`src/rtl/dmem_arb_pkg.sv`:
```
// rtl/dmem_arb_pkg.sv - shared types and constants for the data RAM arbiter
package dmem_arb_pkg;

  typedef enum logic [1:0] {
    OWN_NONE,
    OWN_CORE,
    OWN_HOST
  } owner_e;

  typedef enum logic {
    ARB_IDLE,
    ARB_LOCKED
  } arb_state_e;

  localparam int STAT_W   = 16;
  localparam int STARVE_W = 4;

endpackage

```
`src/rtl/dmem_arb_stats.sv`:
```
// rtl/dmem_arb_stats.sv - saturating core-stall and host-grant counters
// Instantiated by dmem_arbiter only when DMEM_ARB_STATS_EN is defined.
module dmem_arb_stats
  import dmem_arb_pkg::*;
(
  input  logic              clk,
  input  logic              rst_n,
  input  logic              core_stall,
  input  logic              host_gnt,
  output logic [STAT_W-1:0] stat_core_stalls,
  output logic [STAT_W-1:0] stat_host_grants
);

  always_ff @(posedge clk or negedge rst_n) begin
    if (!rst_n) begin
      stat_core_stalls <= '0;
      stat_host_grants <= '0;
    end else begin
      if (core_stall && (stat_core_stalls != {STAT_W{1'b1}}))
        stat_core_stalls <= stat_core_stalls + 1'b1;
      if (host_gnt && (stat_host_grants != {STAT_W{1'b1}}))
        stat_host_grants <= stat_host_grants + 1'b1;
    end
  end

endmodule

```
`src/rtl/dmem_arbiter.sv`:
```
// rtl/dmem_arbiter.sv - single-port data RAM arbiter between core load/store and host port
// Optional statistics counters are built when DMEM_ARB_STATS_EN is defined.
module dmem_arbiter
  import dmem_arb_pkg::*;
#(
  parameter int ADDR_W       = 8,
  parameter int DATA_W       = 8,
  parameter int STARVE_LIMIT = 4
) (
  input  logic              clk,
  input  logic              rst_n,
  input  logic              core_req,
  input  logic              core_we,
  input  logic [ADDR_W-1:0] core_addr,
  input  logic [DATA_W-1:0] core_wdata,
  output logic              core_stall,
  output logic              core_rvalid,
  output logic [DATA_W-1:0] core_rdata,
  input  logic              host_req,
  input  logic              host_we,
  input  logic              host_lock,
  input  logic [ADDR_W-1:0] host_addr,
  input  logic [DATA_W-1:0] host_wdata,
  output logic              host_gnt,
  output logic              host_rvalid,
  output logic [DATA_W-1:0] host_rdata,
  output logic              ram_read,
  output logic              ram_write,
  output logic [ADDR_W-1:0] ram_addr,
  output logic [DATA_W-1:0] ram_din,
  input  logic [DATA_W-1:0] ram_dout
`ifdef DMEM_ARB_STATS_EN
  ,
  output logic [STAT_W-1:0] stat_core_stalls,
  output logic [STAT_W-1:0] stat_host_grants
`endif
);

  localparam logic [STARVE_W-1:0] LIMIT = STARVE_W'(STARVE_LIMIT);

  arb_state_e          state, state_nxt;
  logic [STARVE_W-1:0] starve_cnt;
  owner_e              owner;
  logic                core_gnt;
  logic [DATA_W-1:0]   core_rdata_q, host_rdata_q;

  always_ff @(posedge clk or negedge rst_n) begin
    if (!rst_n) state <= ARB_IDLE;
    else        state <= state_nxt;
  end

  // A locked host keeps the port; once lock is seen low the cycle arbitrates as IDLE.
  always_comb begin
    core_gnt  = 1'b0;
    host_gnt  = 1'b0;
    state_nxt = state;
    if (state == ARB_LOCKED && host_lock) begin
      host_gnt = host_req;
    end else begin
      if (core_req && host_req) begin
        if (starve_cnt == LIMIT) host_gnt = 1'b1;
        else                     core_gnt = 1'b1;
      end else begin
        core_gnt = core_req;
        host_gnt = host_req;
      end
      state_nxt = (host_gnt && host_lock) ? ARB_LOCKED : ARB_IDLE;
    end
  end

  assign core_stall = core_req & ~core_gnt;

  always_comb begin
    ram_read  = 1'b0;
    ram_write = 1'b0;
    ram_addr  = '0;
    ram_din   = '0;
    if (core_gnt) begin
      ram_read  = ~core_we;
      ram_write = core_we;
      ram_addr  = core_addr;
      ram_din   = core_wdata;
    end else if (host_gnt) begin
      ram_read  = ~host_we;
      ram_write = host_we;
      ram_addr  = host_addr;
      ram_din   = host_wdata;
    end
  end

  always_ff @(posedge clk or negedge rst_n) begin
    if (!rst_n)
      starve_cnt <= '0;
    else if (host_gnt || !host_req)
      starve_cnt <= '0;
    else if (core_gnt && (starve_cnt != LIMIT))
      starve_cnt <= starve_cnt + 1'b1;
  end

  always_ff @(posedge clk or negedge rst_n) begin
    if (!rst_n)                    owner <= OWN_NONE;
    else if (core_gnt && !core_we) owner <= OWN_CORE;
    else if (host_gnt && !host_we) owner <= OWN_HOST;
    else                           owner <= OWN_NONE;
  end

  // The non-owning requester keeps showing its last returned word.
  always_ff @(posedge clk or negedge rst_n) begin
    if (!rst_n) begin
      core_rdata_q <= '0;
      host_rdata_q <= '0;
    end else begin
      if (owner == OWN_CORE) core_rdata_q <= ram_dout;
      if (owner == OWN_HOST) host_rdata_q <= ram_dout;
    end
  end

  assign core_rvalid = (owner == OWN_CORE);
  assign host_rvalid = (owner == OWN_HOST);
  assign core_rdata  = core_rvalid ? ram_dout : core_rdata_q;
  assign host_rdata  = host_rvalid ? ram_dout : host_rdata_q;

`ifdef DMEM_ARB_STATS_EN
  dmem_arb_stats u_stats (
    .clk              (clk),
    .rst_n            (rst_n),
    .core_stall       (core_stall),
    .host_gnt         (host_gnt),
    .stat_core_stalls (stat_core_stalls),
    .stat_host_grants (stat_host_grants)
  );
`endif

endmodule

```
`config.mk`:
```
export PLATFORM = ihp-sg13g2
export DESIGN_NAME = dmem_arbiter
export DESIGN_NICKNAME = d
export VERILOG_FILES = /design/src/rtl/dmem_arb_pkg.sv /design/src/rtl/dmem_arb_stats.sv /design/src/rtl/dmem_arbiter.sv
export SDC_FILE = /design/constraint.sdc
export NUM_CORES = 1
export LEC_CHECK = 0
export BUFFER_PORTS_ARGS = -buffer_cell sg13g2_buf_2
export CELL_PAD_IN_SITES_DETAIL_PLACEMENT = 0
export CELL_PAD_IN_SITES_GLOBAL_PLACEMENT = 1
export CORE_MARGIN = 25
export CORE_UTILIZATION = 33
export DETAILED_ROUTE_END_ITERATION = 16
export PLACE_DENSITY_LB_ADDON = 0.25
export SLEW_MARGIN = 20
export SYNTH_ARGS = -nofsm -noshare
export SYNTH_HDL_FRONTEND = slang
export SYNTH_SLANG_ARGS = --single-unit
export TNS_END_PERCENT = 30
```
`constraint.sdc`:
```
create_clock -name clk -period 1.4 [get_ports clk]
set_clock_uncertainty 0.15 [all_clocks]
set_input_delay 0.21 -clock clk [delete_from_list [all_inputs] [get_ports clk]]
set_output_delay 0.21 -clock clk [all_outputs]
set_load 0.01 [all_outputs]
```
`ihp-sg13g2_excerpts/config.mk`:
```
# From ihp-sg13g2/config.mk (excerpt)
# A value set with ?= is a default, which the design's own settings replace.
export DONT_USE_CELLS += \
sg13g2_lgcp_1 \
sg13g2_sighold \
sg13g2_slgcp_1 \
sg13g2_dfrbp_2
export MIN_ROUTING_LAYER    ?= Metal2
export MAX_ROUTING_LAYER    ?= Metal5
```
`ihp-sg13g2_excerpts/tech.lef`:
```
# From ihp-sg13g2/lef/sg13g2_tech.lef (excerpt)
LAYER Metal2
  TYPE ROUTING ;
  DIRECTION VERTICAL ;
  PITCH 0.48 ;
  WIDTH 0.20 ;
END Metal2
LAYER Metal3
  TYPE ROUTING ;
  DIRECTION HORIZONTAL ;
  PITCH 0.42 ;
  WIDTH 0.20 ;
END Metal3
LAYER Metal4
  TYPE ROUTING ;
  DIRECTION VERTICAL ;
  PITCH 0.48 ;
  WIDTH 0.20 ;
END Metal4
LAYER Metal5
  TYPE ROUTING ;
  DIRECTION HORIZONTAL ;
  PITCH 0.42 ;
  WIDTH 0.20 ;
END Metal5
# From ihp-sg13g2/lef/sg13g2_stdcell.lef (excerpt)
SITE CoreSite
  CLASS CORE ;
  SIZE 0.48 BY 3.78 ;
END CoreSite
```
`ihp-sg13g2_excerpts/setRC.tcl`:
```
# From ihp-sg13g2/setRC.tcl (excerpt)
# Resistance in kohm and capacitance in pF, per um of wire. Final timing uses extracted values instead.
set_layer_rc -layer Metal2 -resistance 2.53519E-03 -capacitance 1.69121E-04
set_layer_rc -layer Metal3 -resistance 1.54329E-03 -capacitance 1.82832E-04
set_layer_rc -layer Metal4 -resistance 6.31424E-04 -capacitance 1.66454E-04
set_layer_rc -layer Metal5 -resistance 6.84051E-04 -capacitance 8.57431E-05
set_wire_rc -signal -resistance 2.07259E-03 -capacitance 1.73072E-04
set_wire_rc -clock -resistance 2.48603E-03 -capacitance 1.44812E-04
```
`ihp-sg13g2_excerpts/cells.lib`:
```
/* Excerpt of the cell library that the flow read, with its values unchanged. Cells: for some kinds
   of gate, the type with the most instances after synthesis (run 1). Some cells of the worst setup
   path after layout (run 1) are included. Delay tables are given for some arcs of that path, cut to
   the rows and columns near its slews and loads. Of an arc's conditions, only those that set its
   delay on the path are kept. Further tables are examples, with their first few index points only.
   Everything else is left out. */
/* ihp-sg13g2/lib/sg13g2_stdcell_typ_1p20V_25C.lib */
library (sg13g2_stdcell_typ_1p20V_25C) {
  delay_model : table_lookup;
  capacitive_load_unit (1,pf);
  leakage_power_unit : "1pW";
  time_unit : "1ns";
  voltage_unit : "1V";
  input_threshold_pct_fall : 50;
  input_threshold_pct_rise : 50;
  nom_temperature : 25;
  nom_voltage : 1.2;
  output_threshold_pct_fall : 50;
  output_threshold_pct_rise : 50;
  slew_lower_threshold_pct_fall : 20;
  slew_lower_threshold_pct_rise : 20;
  slew_upper_threshold_pct_fall : 80;
  slew_upper_threshold_pct_rise : 80;
  operating_conditions (sg13g2_stdcell_typ_1p20V_25C) {
    process : 1;
    temperature : 25;
    voltage : 1.2;
  }
  power_lut_template (POWER_7x7ds1) {
    variable_1 : input_transition_time;
    variable_2 : total_output_net_capacitance;
  }
  lu_table_template (TIMING_DELAY_7x7ds1) {
    variable_1 : input_net_transition;
    variable_2 : total_output_net_capacitance;
  }
  power_lut_template (passive_POWER_7x1ds1) {
    variable_1 : input_transition_time;
  }
  cell (sg13g2_a221oi_1) {
    area : 14.5152;
    pin (Y) {
      direction : "output";
      function : "!((A1*A2)+(B1*B2)+C1)";
      max_capacitance : 0.3;
      timing () {
        related_pin : "B1";
        timing_sense : negative_unate;
        timing_type : combinational;
        when : "(A1 * !A2 * B2 * !C1)";
        cell_fall (TIMING_DELAY_7x7ds1) {
          index_1 ("0.0966, 0.174");
          index_2 ("0.001, 0.0234");
          values ( \
            "0.0772352, 0.182867", \
            "0.0973099, 0.22022" \
          );
        }
      }
    }
    pin (A1) {
      direction : "input";
      capacitance : 0.00296655;
    }
    pin (A2) {
      direction : "input";
      capacitance : 0.00300247;
    }
    pin (B1) {
      direction : "input";
      capacitance : 0.00292453;
    }
    pin (B2) {
      direction : "input";
      capacitance : 0.00302059;
    }
    pin (C1) {
      direction : "input";
      capacitance : 0.0028559;
    }
  }
  cell (sg13g2_buf_2) {
    area : 9.072;
    pin (X) {
      direction : "output";
      function : "A";
      max_capacitance : 0.6;
      timing () {
        related_pin : "A";
        timing_sense : positive_unate;
        timing_type : combinational;
        cell_rise (TIMING_DELAY_7x7ds1) {
          index_1 ("0.0186, 0.0966");
          index_2 ("0.001, 0.0468, 0.078");
          values ( \
            "0.0560683, 0.126202, 0.169967", \
            "0.0935084, 0.164723, 0.20844" \
          );
        }
      }
    }
    pin (A) {
      direction : "input";
      capacitance : 0.00261926;
    }
  }
  cell (sg13g2_dfrbpq_1) {
    area : 48.9888;
    cell_leakage_power : 510.516;
    pin (Q) {
      direction : "output";
      function : "IQ";
      max_capacitance : 0.3;
    }
    pin (CLK) {
      direction : "input";
      capacitance : 0.00276968;
      internal_power () {
        rise_power (passive_POWER_7x1ds1) {
          index_1 ("0.0186, 0.0966");
          values ( \
            "0.0110468, 0.0106605" \
          );
        }
      }
    }
    pin (D) {
      direction : "input";
      capacitance : 0.00141962;
    }
    pin (RESET_B) {
      direction : "input";
      capacitance : 0.00508666;
    }
    ff (IQ,IQN) {
      clear : "RESET_B'";
      clocked_on : "CLK";
      next_state : "D";
    }
  }
  cell (sg13g2_dfrbpq_2) {
    area : 50.8032;
    pin (Q) {
      direction : "output";
      function : "IQ";
      max_capacitance : 0.6;
      timing () {
        related_pin : "CLK";
        timing_sense : non_unate;
        timing_type : rising_edge;
        cell_fall (TIMING_DELAY_7x7ds1) {
          index_1 ("0.0186, 0.0966");
          index_2 ("0.001, 0.0468, 0.078");
          values ( \
            "0.166796, 0.229169, 0.264228", \
            "0.204373, 0.266674, 0.301771" \
          );
        }
      }
    }
    pin (CLK) {
      direction : "input";
      capacitance : 0.00277906;
    }
    pin (D) {
      direction : "input";
      capacitance : 0.00142328;
    }
    pin (RESET_B) {
      direction : "input";
      capacitance : 0.00513072;
    }
    ff (IQ,IQN) {
      clear : "RESET_B'";
      clocked_on : "CLK";
      next_state : "D";
    }
  }
  cell (sg13g2_mux2_1) {
    area : 18.144;
    cell_leakage_power : 246.339;
    pin (X) {
      direction : "output";
      function : "(!S*A0)+(S*A1)";
      max_capacitance : 0.3;
      internal_power () {
        related_pin : "S";
        rise_power (POWER_7x7ds1) {
          index_1 ("0.0186, 0.0966, 0.174");
          index_2 ("0.001, 0.0234");
          values ( \
            "0.00907677, 0.00945737", \
            "0.00898543, 0.00934673", \
            "0.00895423, 0.00924473" \
          );
        }
      }
    }
    pin (A0) {
      direction : "input";
      capacitance : 0.00278055;
    }
    pin (A1) {
      direction : "input";
      capacitance : 0.00288461;
    }
    pin (S) {
      direction : "input";
      capacitance : 0.00505031;
    }
  }
  cell (sg13g2_nand3_1) {
    area : 9.072;
    cell_leakage_power : 87.1848;
    pin (Y) {
      direction : "output";
      function : "!(A*B*C)";
      max_capacitance : 0.3;
    }
    pin (A) {
      direction : "input";
      capacitance : 0.00287977;
    }
    pin (B) {
      direction : "input";
      capacitance : 0.00300949;
    }
    pin (C) {
      direction : "input";
      capacitance : 0.00297917;
    }
  }
  cell (sg13g2_nor3_2) {
    area : 16.3296;
    pin (Y) {
      direction : "output";
      function : "!(A+B+C)";
      max_capacitance : 0.6;
      timing () {
        related_pin : "B";
        timing_sense : negative_unate;
        timing_type : combinational;
        cell_rise (TIMING_DELAY_7x7ds1) {
          index_1 ("0.0186, 0.0966");
          index_2 ("0.001, 0.0468");
          values ( \
            "0.0646975, 0.269395", \
            "0.0892436, 0.298488" \
          );
        }
      }
    }
    pin (A) {
      direction : "input";
      capacitance : 0.00575969;
    }
    pin (B) {
      direction : "input";
      capacitance : 0.0057518;
    }
    pin (C) {
      direction : "input";
      capacitance : 0.00557185;
    }
  }
  cell (sg13g2_o21ai_1) {
    area : 9.072;
    cell_leakage_power : 126.64;
    pin (Y) {
      direction : "output";
      function : "!((A1+A2)*B1)";
      max_capacitance : 0.3;
      timing () {
        related_pin : "A2";
        timing_sense : negative_unate;
        timing_type : combinational;
        cell_rise (TIMING_DELAY_7x7ds1) {
          index_1 ("0.0186, 0.0966");
          index_2 ("0.001, 0.0234, 0.039");
          values ( \
            "0.0584838, 0.216364, 0.323736", \
            "0.0878974, 0.251992, 0.359716" \
          );
        }
      }
    }
    pin (A1) {
      direction : "input";
      capacitance : 0.00337155;
    }
    pin (A2) {
      direction : "input";
      capacitance : 0.0033406;
    }
    pin (B1) {
      direction : "input";
      capacitance : 0.00320963;
    }
  }
}
```
; ---- Yosys cells after proc, flatten, opt, wreduce, memory -nomap -nowiden
; Index checks and enable logic that the tools add are counted.
[op_classes]
n_addsub = 1
order_cmp = 0
n_reduce_logical = 11
muxes = 22
bitwise_logic = 4
n_mul = 0
shifts = 0
n_div = 0
eq_ne = 4
[op_table]
columns = cell, count
row1 = two-way mux 8 bit, 6
row2 = two-way mux 1 bit, 12
row3 = two-way mux 4 bit, 2
row4 = logical AND 1 bit, 6
row5 = adder 4 x 1 -> 4 bit (second input constant), 1
row6 = equality test 4 x 3 -> 1 bit (second input constant), 1
row7 = two-way mux 2 bit, 2
row8 = != test 4 x 3 -> 1 bit (second input constant), 1
row9 = logical NOT 1 bit, 3
row10 = inverter 1 bit, 3
row11 = equality test 2 x 1 -> 1 bit (second input constant), 1
row12 = equality test 2 bit (second input constant), 1
row13 = nonzero test 2 bit, 1
row14 = bitwise AND 1 bit, 1
row15 = logical OR 1 bit, 1
[word_totals]
mem_count = 0
latchBits = 0
regBits = 23
romBits = 0
inputBits = 47
ram_bits = 0

; ---- Depth between registers and ports, before layout
; Gate-level depths: netlist (run 1).
[depth]
ltp_word = 8
ltp_mapped = 6
depth_no_buf = 4

; ---- Worst setup path after synthesis (run 1)
; Ideal clock, no wire load.
[synth_path]
path_type = register to output
startpoint = register starve_cnt[0]
endpoint = output port ram_addr[0]
path_buffers = 2
stages_incl_launch_ff = 6
slack_ns = 0.273
t_arrival_ns = 0.767
t_required_ns = 1.040
path_cell_list = dfrbpq_1 nor3_2 a221oi_1 buf_4 buf_16 o21ai_1
[synth_between]
elab_chain_cells = 7
elab_cells_between_ends = 10
classes_between = eq/ne: 1 / mux: 9
[synth_rtl]
columns = item, line_no
row1 = "start, declared", dmem_arbiter.sv:42  ; logic [STARVE_W-1:0] starve_cnt;
row2 = "start signal, assigned", dmem_arbiter.sv:97  ; starve_cnt <= starve_cnt + 1'b1;
row3 = equality test 4 x 3 -> 1 bit (*), dmem_arbiter.sv:61  ; if (starve_cnt == LIMIT) host_gnt = 1'b1;
row4 = two-way mux 1 bit, dmem_arbiter.sv:61
row5 = two-way mux 1 bit, dmem_arbiter.sv:60  ; if (core_req && host_req) begin
row6 = two-way mux 1 bit (2 in series), dmem_arbiter.sv:57  ; if (state == ARB_LOCKED && host_lock) begin
row7 = two-way mux 8 bit, dmem_arbiter.sv:83  ; end else if (host_gnt) begin
row8 = two-way mux 8 bit (*), dmem_arbiter.sv:78  ; if (core_gnt) begin
row9 = "end, declared", dmem_arbiter.sv:29  ; output logic [ADDR_W-1:0] ram_addr,
; Every way passes the cells marked *; elsewhere a longest branch is shown, timed or not. The select of a mux whose other input is x is not followed.

; ---- Worst setup path in the final report (run 1)
[layout_path]
startpoint = register starve_cnt[3]
endpoint = output port ram_din[2]
[layout_between]
elab_chain_cells = 7
elab_cells_between_ends = 10
classes_between = eq/ne: 1 / mux: 9
[layout_rtl]
columns = item, line_no
row1 = equality test 4 x 3 -> 1 bit (*), dmem_arbiter.sv:61
row2 = two-way mux 1 bit, dmem_arbiter.sv:61
row3 = two-way mux 1 bit, dmem_arbiter.sv:60
row4 = two-way mux 1 bit (2 in series), dmem_arbiter.sv:57
row5 = two-way mux 8 bit, dmem_arbiter.sv:83
row6 = two-way mux 8 bit (*), dmem_arbiter.sv:78
row7 = "end, declared", dmem_arbiter.sv:30  ; output logic [DATA_W-1:0] ram_din,
; Marked as above.

; ---- Cells and area after synthesis (run 1), for the excerpt's cell types
[synth_cells_by_type]
columns = cell_type, count, total_area_um2
row1 = dfrbpq_1, 23, 1126.7
row2 = nand3_1, 19, 172.4
row3 = o21ai_1, 18, 163.3
row4 = mux2_1, 16, 290.3
row5 = buf_2, 2, 18.1
row6 = nor3_2, 1, 16.3
row7 = a221oi_1, 1, 14.5
row8 = other types (15), 49, 451.8
row9 = all cells, 129, 2253.5

; ---- Cell delays on the worst setup path of the routed design (run 1)
; Extracted parasitics: loads include the wires, and delays are computed at the effective capacitance, not at the whole load.
[layout_launch]
path_type = register to output
launch_clk_at_ns = 0.1896
[layout_path_arcs]
columns = cell_type, arc, edges, wire_delay_in_ns, input_transition_ns, fanout, output_load_pF, arc_delay_ns, t_out_ns
row1 = dfrbpq_2, CLK to Q, rise to fall, 0.0000, 0.0436, 2, 0.0127, 0.1947, 0.3843
row2 = nor3_2, B to Y, fall to rise, 0.0002, 0.0327, 3, 0.0156, 0.1344, 0.5190
row3 = a221oi_1, B1 to Y, rise to fall, 0.0002, 0.1283, 2, 0.0073, 0.1169, 0.6361
row4 = buf_2, A to X, fall to fall, 0.0001, 0.0941, 2, 0.0159, 0.1165, 0.7526
row5 = buf_8, A to X, fall to fall, 0.0001, 0.0380, 8, 0.0394, 0.0857, 0.8384
row6 = o21ai_1, A2 to Y, fall to rise, 0.0004, 0.0298, 1, 0.0055, 0.0947, 0.9335
row7 = buf_2, A to X, rise to rise, 0.0001, 0.0903, 1, 0.0157, 0.1132, 1.0468
[layout_capture]
t_arrival_ns = 1.0471
t_required_ns = 1.0400
slack_ns = -0.0071

==> metrics.yaml, run 1 <==
detailed_routing:
  wirelength_um: 6710
  wl_metal4_um: 79
  routed-wl-metal3_um: 3130
  wl_metal2_um: 3500
  viasPerCell: 5.40
  wl_per_cell_um: 28.8
  drc: 0
  drt_iter0_markers: 50
  final_antenna_net_count: 0
  vias: 1259
  dr.pass1.iters: 4
synthesis:
  yosysTopAreaCell: "dfrbpq_1"
  yosysMostFrequentCell: "dfrbpq_1"
  ys_seq_elements: 23
  synthTopCellsByArea: "dfrbpq_1 50%, mux2_1 13%, nand3_1 7.6%"
  synth_commonest_cells: "23 x dfrbpq_1, 19 x nand3_1, 18 x nand2_1, 18 x o21ai_1, 16 x mux2_1"
  yosys_most_used_dff: "dfrbpq_1"
  netlist.area_leader.share_pct: 50.0
  synth_nets: 176
  syn_area_um2: 2250
  ys_types: 22
  ys_warn_count: 1
  ys_seq_area_share_pct: 50.0
  avgSynthCellArea_um2: 17.5
  syn_inst: 129
run:
  maxCapViolCount: 0
worst_setup_path:
  r2r_end: "state"
  critical_path_class: "register to primary output"
  crit_fanout: 8
  reg2reg_setup_slack_ns: 0.44
  worstSetupEndpointType: "primary output"
  reg2reg_from: "starve_cnt[3]"
  cp.required_ns: 1.04
  worstPathArrival_ns: 1.05
  rr_worst_depth: 5
  critPathLaunchType: "register"
global_route:
  grt_pass1_vias: 1385
  grt_overflow: 0
  grt.busiest_layer: "Metal2"
  grt_max_degree: 9
  use_metal3_pct: 8.70
  gr-usage-metal4_pct: 0
  grt_pass1_wl_um: 9930
  use_metal2_pct: 12.5
  gr-usage-all-layers_pct: 5.19
  antenna_found_initial: 0
cts:
  clkSlewWorstSetupHoldPaths_ns: 0.04
  cts.sinks: 23
  cts_tree: "built"
  cts_made_buffers: 5
  clk_latency_ns: 0.19
  cts_htree_levels: 2
  clockBufferDepth: 2
  cts-root-buf: "buf_4"
timing:
  worstMarginPinSlew_ns: 0.215
  drv_fanout: 0
  rsz0062_at_grt: "true"
  relSlewSlack_pct: 91.4
  setup_ws_ns: -0.00706
  finalSetupViolations: 3
  period_needed_ns: 1.41
  period_share_pct: 101
  drv_slew: 0
  finalHoldViolCount: 0
  fmax_mhz: 711
  fin_hold_ws_ns: 0.0392
place:
  place_inst: 220
  io_buffers: 84
  dp_worst_setup_slack_ns: 0.0294
  hpwl_um: 5640
  place.gp.congestion: 0.568
floorplanning:
  initial_core_util_pct: 34.6
  die_area_um2: 17600
  die_w_um: 133
  die-height_um: 133
  rows: 21
  core_area_um2: 6520
  tap_cells: 0
  io_pins: 85
cells_and_area:
  num-nets-final: 281
  syn2layout_area_growth_pct: 43.6
  drive_above_1_share_pct: 48.1
  n_fill_cell: 404
  seq_area_um2: 1130
  multi_input_area_um2: 998
  fin_cells: 233
  antenna_cells: 0
pwr:
  powerDensity_nw_per_um2: 514
  p_leak_uw: 0.224
  ir_worst_vdd_mv: 2.71
hold_path:
  hp-start: "host_lock"
  hold_path_depth: 3
  min_to: "state"
  hold_path.class: "input port to register"
outcome:
  outcome: "finished, violations left"
  violations: "setup timing"
per-stage QoR:
stage / total power [µW] / util, % / TNS, ns / area, µm²
2_1_floorplan: 1200 / - / 0 / 2250
3_3_place_gp: 1380 / 46.2 / 0 / 3010
3_5_place_dp: 1390 / 46.2 / 0 / 3010
4_1_cts: 1670 / 48.9 / -0.0355 / 3180
5_1_grt: 1730 / 49.7 / -1.46 / 3240
6_report: 1660 / 49.7 / -0.0201 / 3240
cells by family (layout without fill, tap and decap cells):
logic type / count (synthesis) / count (layout) / share of synthesized area (%)
simple gates: 51 / 51 / 19.0
compound gates: 23 / 23 / 9.90
flops: 23 / 23 / 50.0
mux: 16 / 16 / 12.9
buf+inv: 14 / 118 / 6.92
xor+xnor: 2 / 2 / 1.29
metal layers:
metal   up-vias  part of all wire (%)
Metal1      672                     -
Metal2      577                    52
Metal3       10                    47
Metal4        0                   1.2
Metal5        -                     0
critical path, cell delays in order (launching register included):
cell and delay [ns]:
dfrbpq_2 0.19, nor3_2 0.13, a221oi_1 0.12, buf_2 0.12, buf_8 0.09, o21ai_1 0.09, buf_2 0.11
cells in the final DEF (no fill, tap or decap):
master and instances:
a21o_1 1, a21oi_1 2, a21oi_2 1, a221oi_1 1, and2_1 1, and2_2 1
buf_1 10, buf_2 92, buf_4 7, buf_8 2, dfrbpq_1 20, dfrbpq_2 3
dlygate4sd3_1 1, inv_1 6, mux2_1 16, nand2_1 18, nand2b_1 1, nand2b_2 2
nand3_1 19, nor2_1 3, nor2_2 2, nor2b_1 1, nor3_1 1, nor3_2 2
o21ai_1 18, xnor2_1 1, xor2_1 1
power breakdown:
group	internal [µW]	switching, µW
clock network	134	138
logic	191	174
registers	1010	18.6
total	1330	331
state kept, by name (all words and copies together), names as in the netlist:
register,flops
state,1
owner,2
host_rdata_q,8
core_rdata_q,8
starve_cnt,4
cell type report:
class,instances,area share [%]
clock buffer,5,2.24
clock inverter,1,0.168
sequential,23,35.0
multi-input combinational,92,30.8
timing repair buffer,107,30.9
inverter,5,0.841
how the worst max path moves through the flow:
| stage | slack [ns] | endpoint | start | cells past startpoint |
|---|---|---|---|---|
| 2_1_floorplan | 0.27 | ram_addr[0] | starve_cnt[0] | 5 |
| 3_3_place_gp | 0.08 | ram_din[1] | host_lock | 6 |
| 3_5_place_dp | 0.03 | ram_addr[6] | starve_cnt[1] | 6 |
| 4_1_cts | -0.01 | ram_din[4] | starve_cnt[3] | 6 |
| 5_1_grt | -0.10 | ram_din[0] | starve_cnt[3] | 6 |
| 6_report | -0.007 | ram_din[2] | starve_cnt[3] | 6 |
repair_timing:
| action | CTS | global route |
|---|---|---|
| setup buffers | 4 | 2 |
| hold buffers | 0 | 1 |
| hold endpoints to repair | 0 | 1 |
| pin swaps | 17 | 7 |
| endpoints found under the setup margin | 20 | 28 |
| gates resized for setup | 17 | 5 |
Note: power is estimated with default switching activity, not from simulation.
==> run 2, diff against run 1 <==
--- a/config.mk
+++ b/config.mk
@@ -11,7 +11,8 @@
 export CORE_MARGIN = 25
 export CORE_UTILIZATION = 33
 export DETAILED_ROUTE_END_ITERATION = 16
-export PLACE_DENSITY_LB_ADDON = 0.25
+export PLACE_DENSITY = 0.83
+export RECOVER_POWER = 100
 export SLEW_MARGIN = 20
 export SYNTH_ARGS = -nofsm -noshare
 export SYNTH_HDL_FRONTEND = slang
==> run 2 against run 1 <==
  * The flow still finishes with violations (setup timing)
  * Critical path depth is 1 higher
  * Setup slack worse by 0.098 ns
  * Sequential cell count stayed put
  * Die area stayed put
  * Maximum frequency is 6.5% lower
  * Largest cell class unchanged
  * Power is 0.37% lower
  * Clock power is 4% lower
  * First-iteration DRC count is 16% higher
==> metrics.yaml, run 2 (synthesis results as in run 1) <==
pwr:
  p_sw_uw: 325  # was 331 µW
  p_leak_uw: 0.223  # was 0.224 µW
  internal_power_uw: 1330  # about the same
  power.share.clock_pct: 15.8  # was 16.4%
  pwr-share-seq_pct: 61.8  # was 61.7%
  powerDensity_nw_per_um2: 510  # was 514 nW/µm²
  power_frac_comb_pct: 22.3  # was 22.0%
  ir_worst_vdd_mv: 1.80  # was 2.71 mV
  netSwitchingFraction_pct: 19.6  # was 19.9%
floorplanning:
  core_area_um2: 6520  # unchanged
  tap_cells: 0  # unchanged
  rows: 21  # unchanged
  die-height_um: 133  # unchanged
  initial_core_util_pct: 34.6  # unchanged
  die_w_um: 133  # unchanged
  die_area_um2: 17600  # unchanged
  io_pins: 85  # unchanged
place:
  io_buffers: 84  # unchanged
  place.gp.congestion: 0.586  # was 0.568
  place_inst: 222  # was 220
  hpwl_um: 5410  # was 5640 µm
global_route:
  antenna_found_initial: 0  # unchanged
  grt_overflow: 0  # unchanged
  grt_max_degree: 9  # unchanged
  gr-usage-all-layers_pct: 4.94  # was 5.19%
  grt_pass1_vias: 1340  # was 1,385
  grt_pass1_wl_um: 9250  # was 9930 µm
cts:
  clkSlewWorstSetupHoldPaths_ns: 0.04  # about the same
  clk_latency_ns: 0.18  # was 0.19 ns
  clockBufferDepth: 2  # unchanged
  cts_made_buffers: 5  # unchanged
  cts.sinks: 23  # unchanged
  cts-root-buf: "buf_4"  # unchanged
  cts_tree: "built"  # unchanged
  cts_htree_levels: 2  # unchanged
worst_setup_path:
  critPathLaunchType: "register"  # unchanged
  cpMostUsedCell: "buf_2"  # unchanged
  critical_path_class: "register to primary output"  # unchanged
  cp.required_ns: 1.04  # about the same
  worstPathArrival_ns: 1.15  # was 1.05 ns
  crit_fanout: 3  # was 8
  slowest_stage: "dfrbpq_2"  # unchanged
  worstSetupEndpointType: "primary output"  # unchanged
  max_stage_delay_ns: 0.19  # about the same
  crit_chain: "nor3_2 -> buf_2 -> nand3_1 -> buf_2 -> and2_1 -> a21o_1 -> buf_2"  # was nor3_2 -> a221oi_1 -> buf_2 -> buf_8 -> o21ai_1 -> buf_2
cells_and_area:
  n_fill_cell: 395  # was 404
  antenna_cells: 0  # unchanged
  utilization_pct: 49.9  # was 49.7%
  final_cell_mix: "89 x buf_2, 27 x buf_1, 20 x dfrbpq_1"  # was 92 x buf_2, 20 x dfrbpq_1, 19 x nand3_1
  multi_input_area_um2: 978  # was 998 µm²
  layout.cells.most_common: "buf_2"  # unchanged
  reg_top3: "core_rdata_q (8), host_rdata_q (8), starve_cnt (4)"  # unchanged
  num-nets-final: 292  # was 281
  fin_cells: 244  # was 233
  drive_above_1_share_pct: 41.4  # was 48.1%
  syn2layout_area_growth_pct: 44.2  # was 43.6%
  seq_area_um2: 1130  # unchanged
detailed_routing:
  drt_iter0_markers: 58  # was 50
  viasPerCell: 5.17  # was 5.40
  drc: 0  # unchanged
  vias: 1262  # was 1,259
  dr.pass1.iters: 4  # unchanged
  wl_per_cell_um: 27.0  # was 28.8 µm
  wirelength_um: 6600  # was 6710 µm
  final_antenna_net_count: 0  # unchanged
timing:
  period_share_pct: 108  # was 101%
  relSlewSlack_pct: 90.5  # was 91.4%
  period_needed_ns: 1.51  # was 1.41 ns
  setup_ws_ns: -0.105  # was -0.00706 ns
  drv_slew: 0  # unchanged
  drv_fanout: 0  # unchanged
  final.setup.tns_ns: -1.23  # was -0.0201 ns
  finalSetupViolations: 20  # was 3
  rsz0062_at_grt: "true"  # unchanged
  worstMarginPinSlew_ns: 0.238  # was 0.215 ns
  finalHoldViolCount: 0  # unchanged
  fmax_mhz: 664  # was 711 MHz
run:
  maxCapViolCount: 0  # unchanged
hold_path:
  hold_path.class: "input port to register"  # unchanged
outcome:
  violations: "setup timing"  # unchanged
  outcome: "finished, violations left"  # unchanged
## run 2: cell count changes in the layout (fill, tap and decap cells not counted), sizes merged
cell,previous run,this run
buf,111,122
## run 2: power by group through the flow
stage | clock [µW] | sequential, µW | combinational, µW
6_report | 262 | 1020 | 370
3_3_place_gp | 0 | 1030 | 353
3_5_place_dp | 0 | 1030 | 353
2_1_floorplan | 0 | 1030 | 167
4_1_cts | 271 | 1020 | 373
5_1_grt | 294 | 1030 | 405
## run 2: worst paths after layout
check | from | to | slack [ns] | depth (start not counted)
worst min-delay path | host_lock | state | 0.05 | 3
worst min register to register | core_rdata_q[1] | core_rdata_q[1] | 0.17 | 1
worst max register to register | starve_cnt[1] | starve_cnt[0] | 0.10 | 12
worst max-delay path | starve_cnt[1] | ram_read | -0.11 | 7
max in group asynchronous | rst_n | core_rdata_q[1] | 0.71 | 2
min in group asynchronous | rst_n | host_rdata_q[0] | 0.11 | 1
## run 2: timing repair
action | 4_1_cts | 5_1_grt
gates resized for setup | 5 | 7
setup endpoints to repair | 18 | 22
endpoints found under the hold margin | 0 | 1
pin swaps | 8 | 9
hold buffers | 0 | 1
setup buffers | 17 | 1
## run 2: layout make-up
class | instances | area share (%)
Clock buffer | 5 | 2.23
Clock inverter | 1 | 0.168
Inverter | 5 | 0.838
Multi-Input combinational cell | 92 | 30.1
Sequential cell | 23 | 34.8
Timing Repair Buffer | 118 | 31.8
## run 2: layer usage
layer | GRT usage (%) | part of all wire, % | wire length [µm]
Metal2 | 9.11 | 41 | 2680
Metal3 | 10.4 | 59 | 3870
Metal4 | 0 | 0.65 | 43
Metal5 | 0 | 0 | 0
## run 2: worst max-delay path, delay by kind of cell (launching register included)
family / cells / cell delay, ns
AND/OR/NAND/NOR: 3 / 0.35
buffers and inverters: 3 / 0.32
flip-flops: 1 / 0.19
AO/OA/AOI/OAI: 1 / 0.12
## run 2: per-stage QoR
| step | worst slack, ns | area [µm²] | hold WS, ns | total power, µW |
|---|---|---|---|---|
| after floorplan | 0.273 | 2250 | 0.126 | 1200 |
| after global placement | 0.0302 | 3020 | 0.162 | 1380 |
| after detailed placement | 0.0286 | 3020 | 0.163 | 1390 |
| after CTS | -0.0408 | 3240 | 0.00459 | 1670 |
| after global routing | -0.219 | 3250 | 0.0380 | 1730 |
| final | -0.105 | 3250 | 0.0525 | 1660 |
==> run 3, diff against run 2 <==
--- a/config.mk
+++ b/config.mk
@@ -13,6 +13,7 @@
 export DETAILED_ROUTE_END_ITERATION = 16
 export PLACE_DENSITY = 0.83
 export RECOVER_POWER = 100
+export SKIP_CTS_REPAIR_TIMING = 1
 export SLEW_MARGIN = 20
 export SYNTH_ARGS = -nofsm -noshare
 export SYNTH_HDL_FRONTEND = slang
==> run 3 against run 2 <==
  * Setup slack better by 0.092 ns
  * Wire length fell by 3.2%
  * Largest cell class unchanged
  * Largest power group unchanged
  * The flow still finishes with violations (setup timing)
  * Worst hold slack got worse by 0.044 ns
  * Via count is 3.1% lower
==> metrics.yaml, run 3 (synthesis results as in run 1) <==
cts:
  cts_htree_levels: 2  # unchanged
  clockBufferDepth: 2  # unchanged
  clkSlewWorstSetupHoldPaths_ns: 0.04  # about the same
  cts-root-buf: "buf_4"  # unchanged
  clk_latency_ns: 0.18  # about the same
  cts_made_buffers: 5  # unchanged
  cts_tree: "built"  # unchanged
  cts.sinks: 23  # unchanged
pwr:
  p_leak_uw: 0.228  # was 0.223 µW
  powerDensity_nw_per_um2: 517  # was 510 nW/µm²
  power_frac_comb_pct: 21.6  # was 22.3%
  netSwitchingFraction_pct: 19.4  # was 19.6%
  power_uw: 1640  # was 1660 µW
  power.share.clock_pct: 16.0  # was 15.8%
  p_sw_uw: 319  # was 325 µW
  ir_worst_vdd_mv: 2.35  # was 1.80 mV
  pwr-share-seq_pct: 62.5  # was 61.8%
  internal_power_uw: 1320  # was 1330 µW
worst_setup_path:
  reg2reg_setup_slack_ns: 0.44  # was 0.10 ns
  crit_fanout: 8  # was 3
  critPathLaunchType: "register"  # unchanged
  r2r_end: "owner[0]"  # was starve_cnt[0]
  reg2reg_from: "starve_cnt[0]"  # was starve_cnt[1]
  slowest_stage: "a221oi_1"  # was dfrbpq_2
  cp-startpoint: "starve_cnt[0]"  # was starve_cnt[1]
  cp.required_ns: 1.04  # about the same
  critical_path_class: "register to primary output"  # unchanged
  cpMostUsedCell: "buf_2"  # unchanged
  endpoint: "ram_addr[6]"  # was ram_read
  crit_chain: "nor3_2 -> a221oi_1 -> buf_2 -> o21ai_1 -> buf_2"  # was nor3_2 -> buf_2 -> nand3_1 -> buf_2 -> and2_1 -> a21o_1 -> buf_2
  worstPathArrival_ns: 1.05  # was 1.15 ns
  worstSetupEndpointType: "primary output"  # unchanged
  max_stage_delay_ns: 0.25  # was 0.19 ns
  rr_worst_depth: 5  # was 12
cells_and_area:
  antenna_cells: 0  # unchanged
  stdcell_area_um2: 3170  # was 3250 µm²
  drive_above_1_share_pct: 43.5  # was 41.4%
  fin_cells: 232  # was 244
  n_fill_cell: 398  # was 395
  reg_top3: "core_rdata_q (8), host_rdata_q (8), starve_cnt (4)"  # unchanged
  final_cell_mix: "87 x buf_2, 20 x dfrbpq_1, 19 x nand3_1"  # was 89 x buf_2, 27 x buf_1, 20 x dfrbpq_1
  syn2layout_area_growth_pct: 40.8  # was 44.2%
  num-nets-final: 280  # was 292
  layout.cells.most_common: "buf_2"  # unchanged
timing:
  setup_ws_ns: -0.0132  # was -0.105 ns
  rsz0062_at_grt: "true"  # unchanged
  worstMarginPinSlew_ns: 0.255  # was 0.238 ns
  drv_slew: 0  # unchanged
  period_share_pct: 101  # was 108%
  finalSetupViolations: 4  # was 20
  fin_hold_ws_ns: 0.00895  # was 0.0525 ns
  fmax_mhz: 708  # was 664 MHz
  period_needed_ns: 1.41  # was 1.51 ns
  final.setup.tns_ns: -0.0325  # was -1.23 ns
  finalHoldViolCount: 0  # unchanged
  drv_fanout: 0  # unchanged
  relSlewSlack_pct: 89.8  # was 90.5%
global_route:
  grt_overflow: 0  # unchanged
  gr-usage-all-layers_pct: 4.71  # was 4.94%
  grt_pass1_wl_um: 8830  # was 9250 µm
  antenna_found_initial: 0  # unchanged
  grt_pass1_vias: 1286  # was 1,340
  grt_max_degree: 9  # unchanged
detailed_routing:
  dr.pass1.iters: 4  # unchanged
  drc: 0  # unchanged
  final_antenna_net_count: 0  # unchanged
  wl_per_cell_um: 27.5  # was 27.0 µm
  routed-wl-metal3_um: 3850  # was 3870 µm
  drt_iter0_markers: 32  # was 58
  wl_metal4_um: 29  # was 43 µm
  viasPerCell: 5.27  # was 5.17
  top_layer_used: "Metal4"  # unchanged
  wirelength_um: 6380  # was 6600 µm
  vias: 1223  # was 1,262
  wl_metal2_um: 2500  # was 2680 µm
floorplanning:
  io_pins: 85  # unchanged
  die_area_um2: 17600  # unchanged
  die_w_um: 133  # unchanged
  core_area_um2: 6520  # unchanged
  tap_cells: 0  # unchanged
  die-height_um: 133  # unchanged
  initial_core_util_pct: 34.6  # unchanged
  rows: 21  # unchanged
outcome:
  outcome: "finished, violations left"  # unchanged
  violations: "setup timing"  # unchanged
place:
  place_inst: 222  # unchanged
  place.gp.congestion: 0.586  # unchanged
  placed_area_um2: 3020  # unchanged
  hpwl_um: 5410  # unchanged
  io_buffers: 84  # unchanged
run:
  maxCapViolCount: 0  # unchanged
hold_path:
  hold_path.class: "input port to register"  # unchanged
-- run 3: power groups by stage --
stage                     logic (µW)  clock network [µW]  registers [µW]
after floorplan                  167                   0            1030
after detailed placement         353                   0            1030
final                            354                 262            1020
after CTS                        357                 271            1020
after global placement           353                   0            1030
after global routing             388                 294            1030
-- run 3: layout make-up --
| cell class | instances | area, µm² | area share, % |
|---|---|---|---|
| clock inverters | 1 | 5.44 | 0.172 |
| multi-input cells | 92 | 978 | 30.8 |
| repair buffers | 106 | 958 | 30.2 |
| flip-flops and latches | 23 | 1130 | 35.7 |
| inverters | 5 | 27.2 | 0.858 |
| clock buffers | 5 | 72.6 | 2.29 |
-- run 3: layer usage --
metal,vias up,GRT usage (%)
Metal2,540,8.20
Metal1,671,-
Metal5,-,0
Metal3,12,10.3
Metal4,0,0
-- run 3: through the flow --
step | utilization (%) | worst slack, ns
2_1_floorplan | - | 0.273
3_3_place_gp | 46.4 | 0.0302
3_5_place_dp | 46.4 | 0.0286
4_1_cts | 47.6 | -0.156
5_1_grt | 48.7 | -0.0685
6_report | 48.7 | -0.0132
-- run 3: worst max-delay path: cells and delay by family, from the launching register on --
family / cells / cell delay, ns
AOI/OAI and AO/OA: 2 / 0.34
buffers and inverters: 2 / 0.30
DFF: 1 / 0.19
and+or+nand+nor: 1 / 0.05
-- run 3: how the worst min path moves through the flow --
stage | start | endpoint | cells after the start
after detailed placement | core_rdata_q[1] | core_rdata_q[1] | 1
after global routing | host_we | owner[1] | 2
after CTS | host_we | owner[1] | 2
after global placement | core_rdata_q[7] | core_rdata_q[7] | 1
final | host_we | owner[1] | 2
after floorplan | host_we | owner[1] | 1
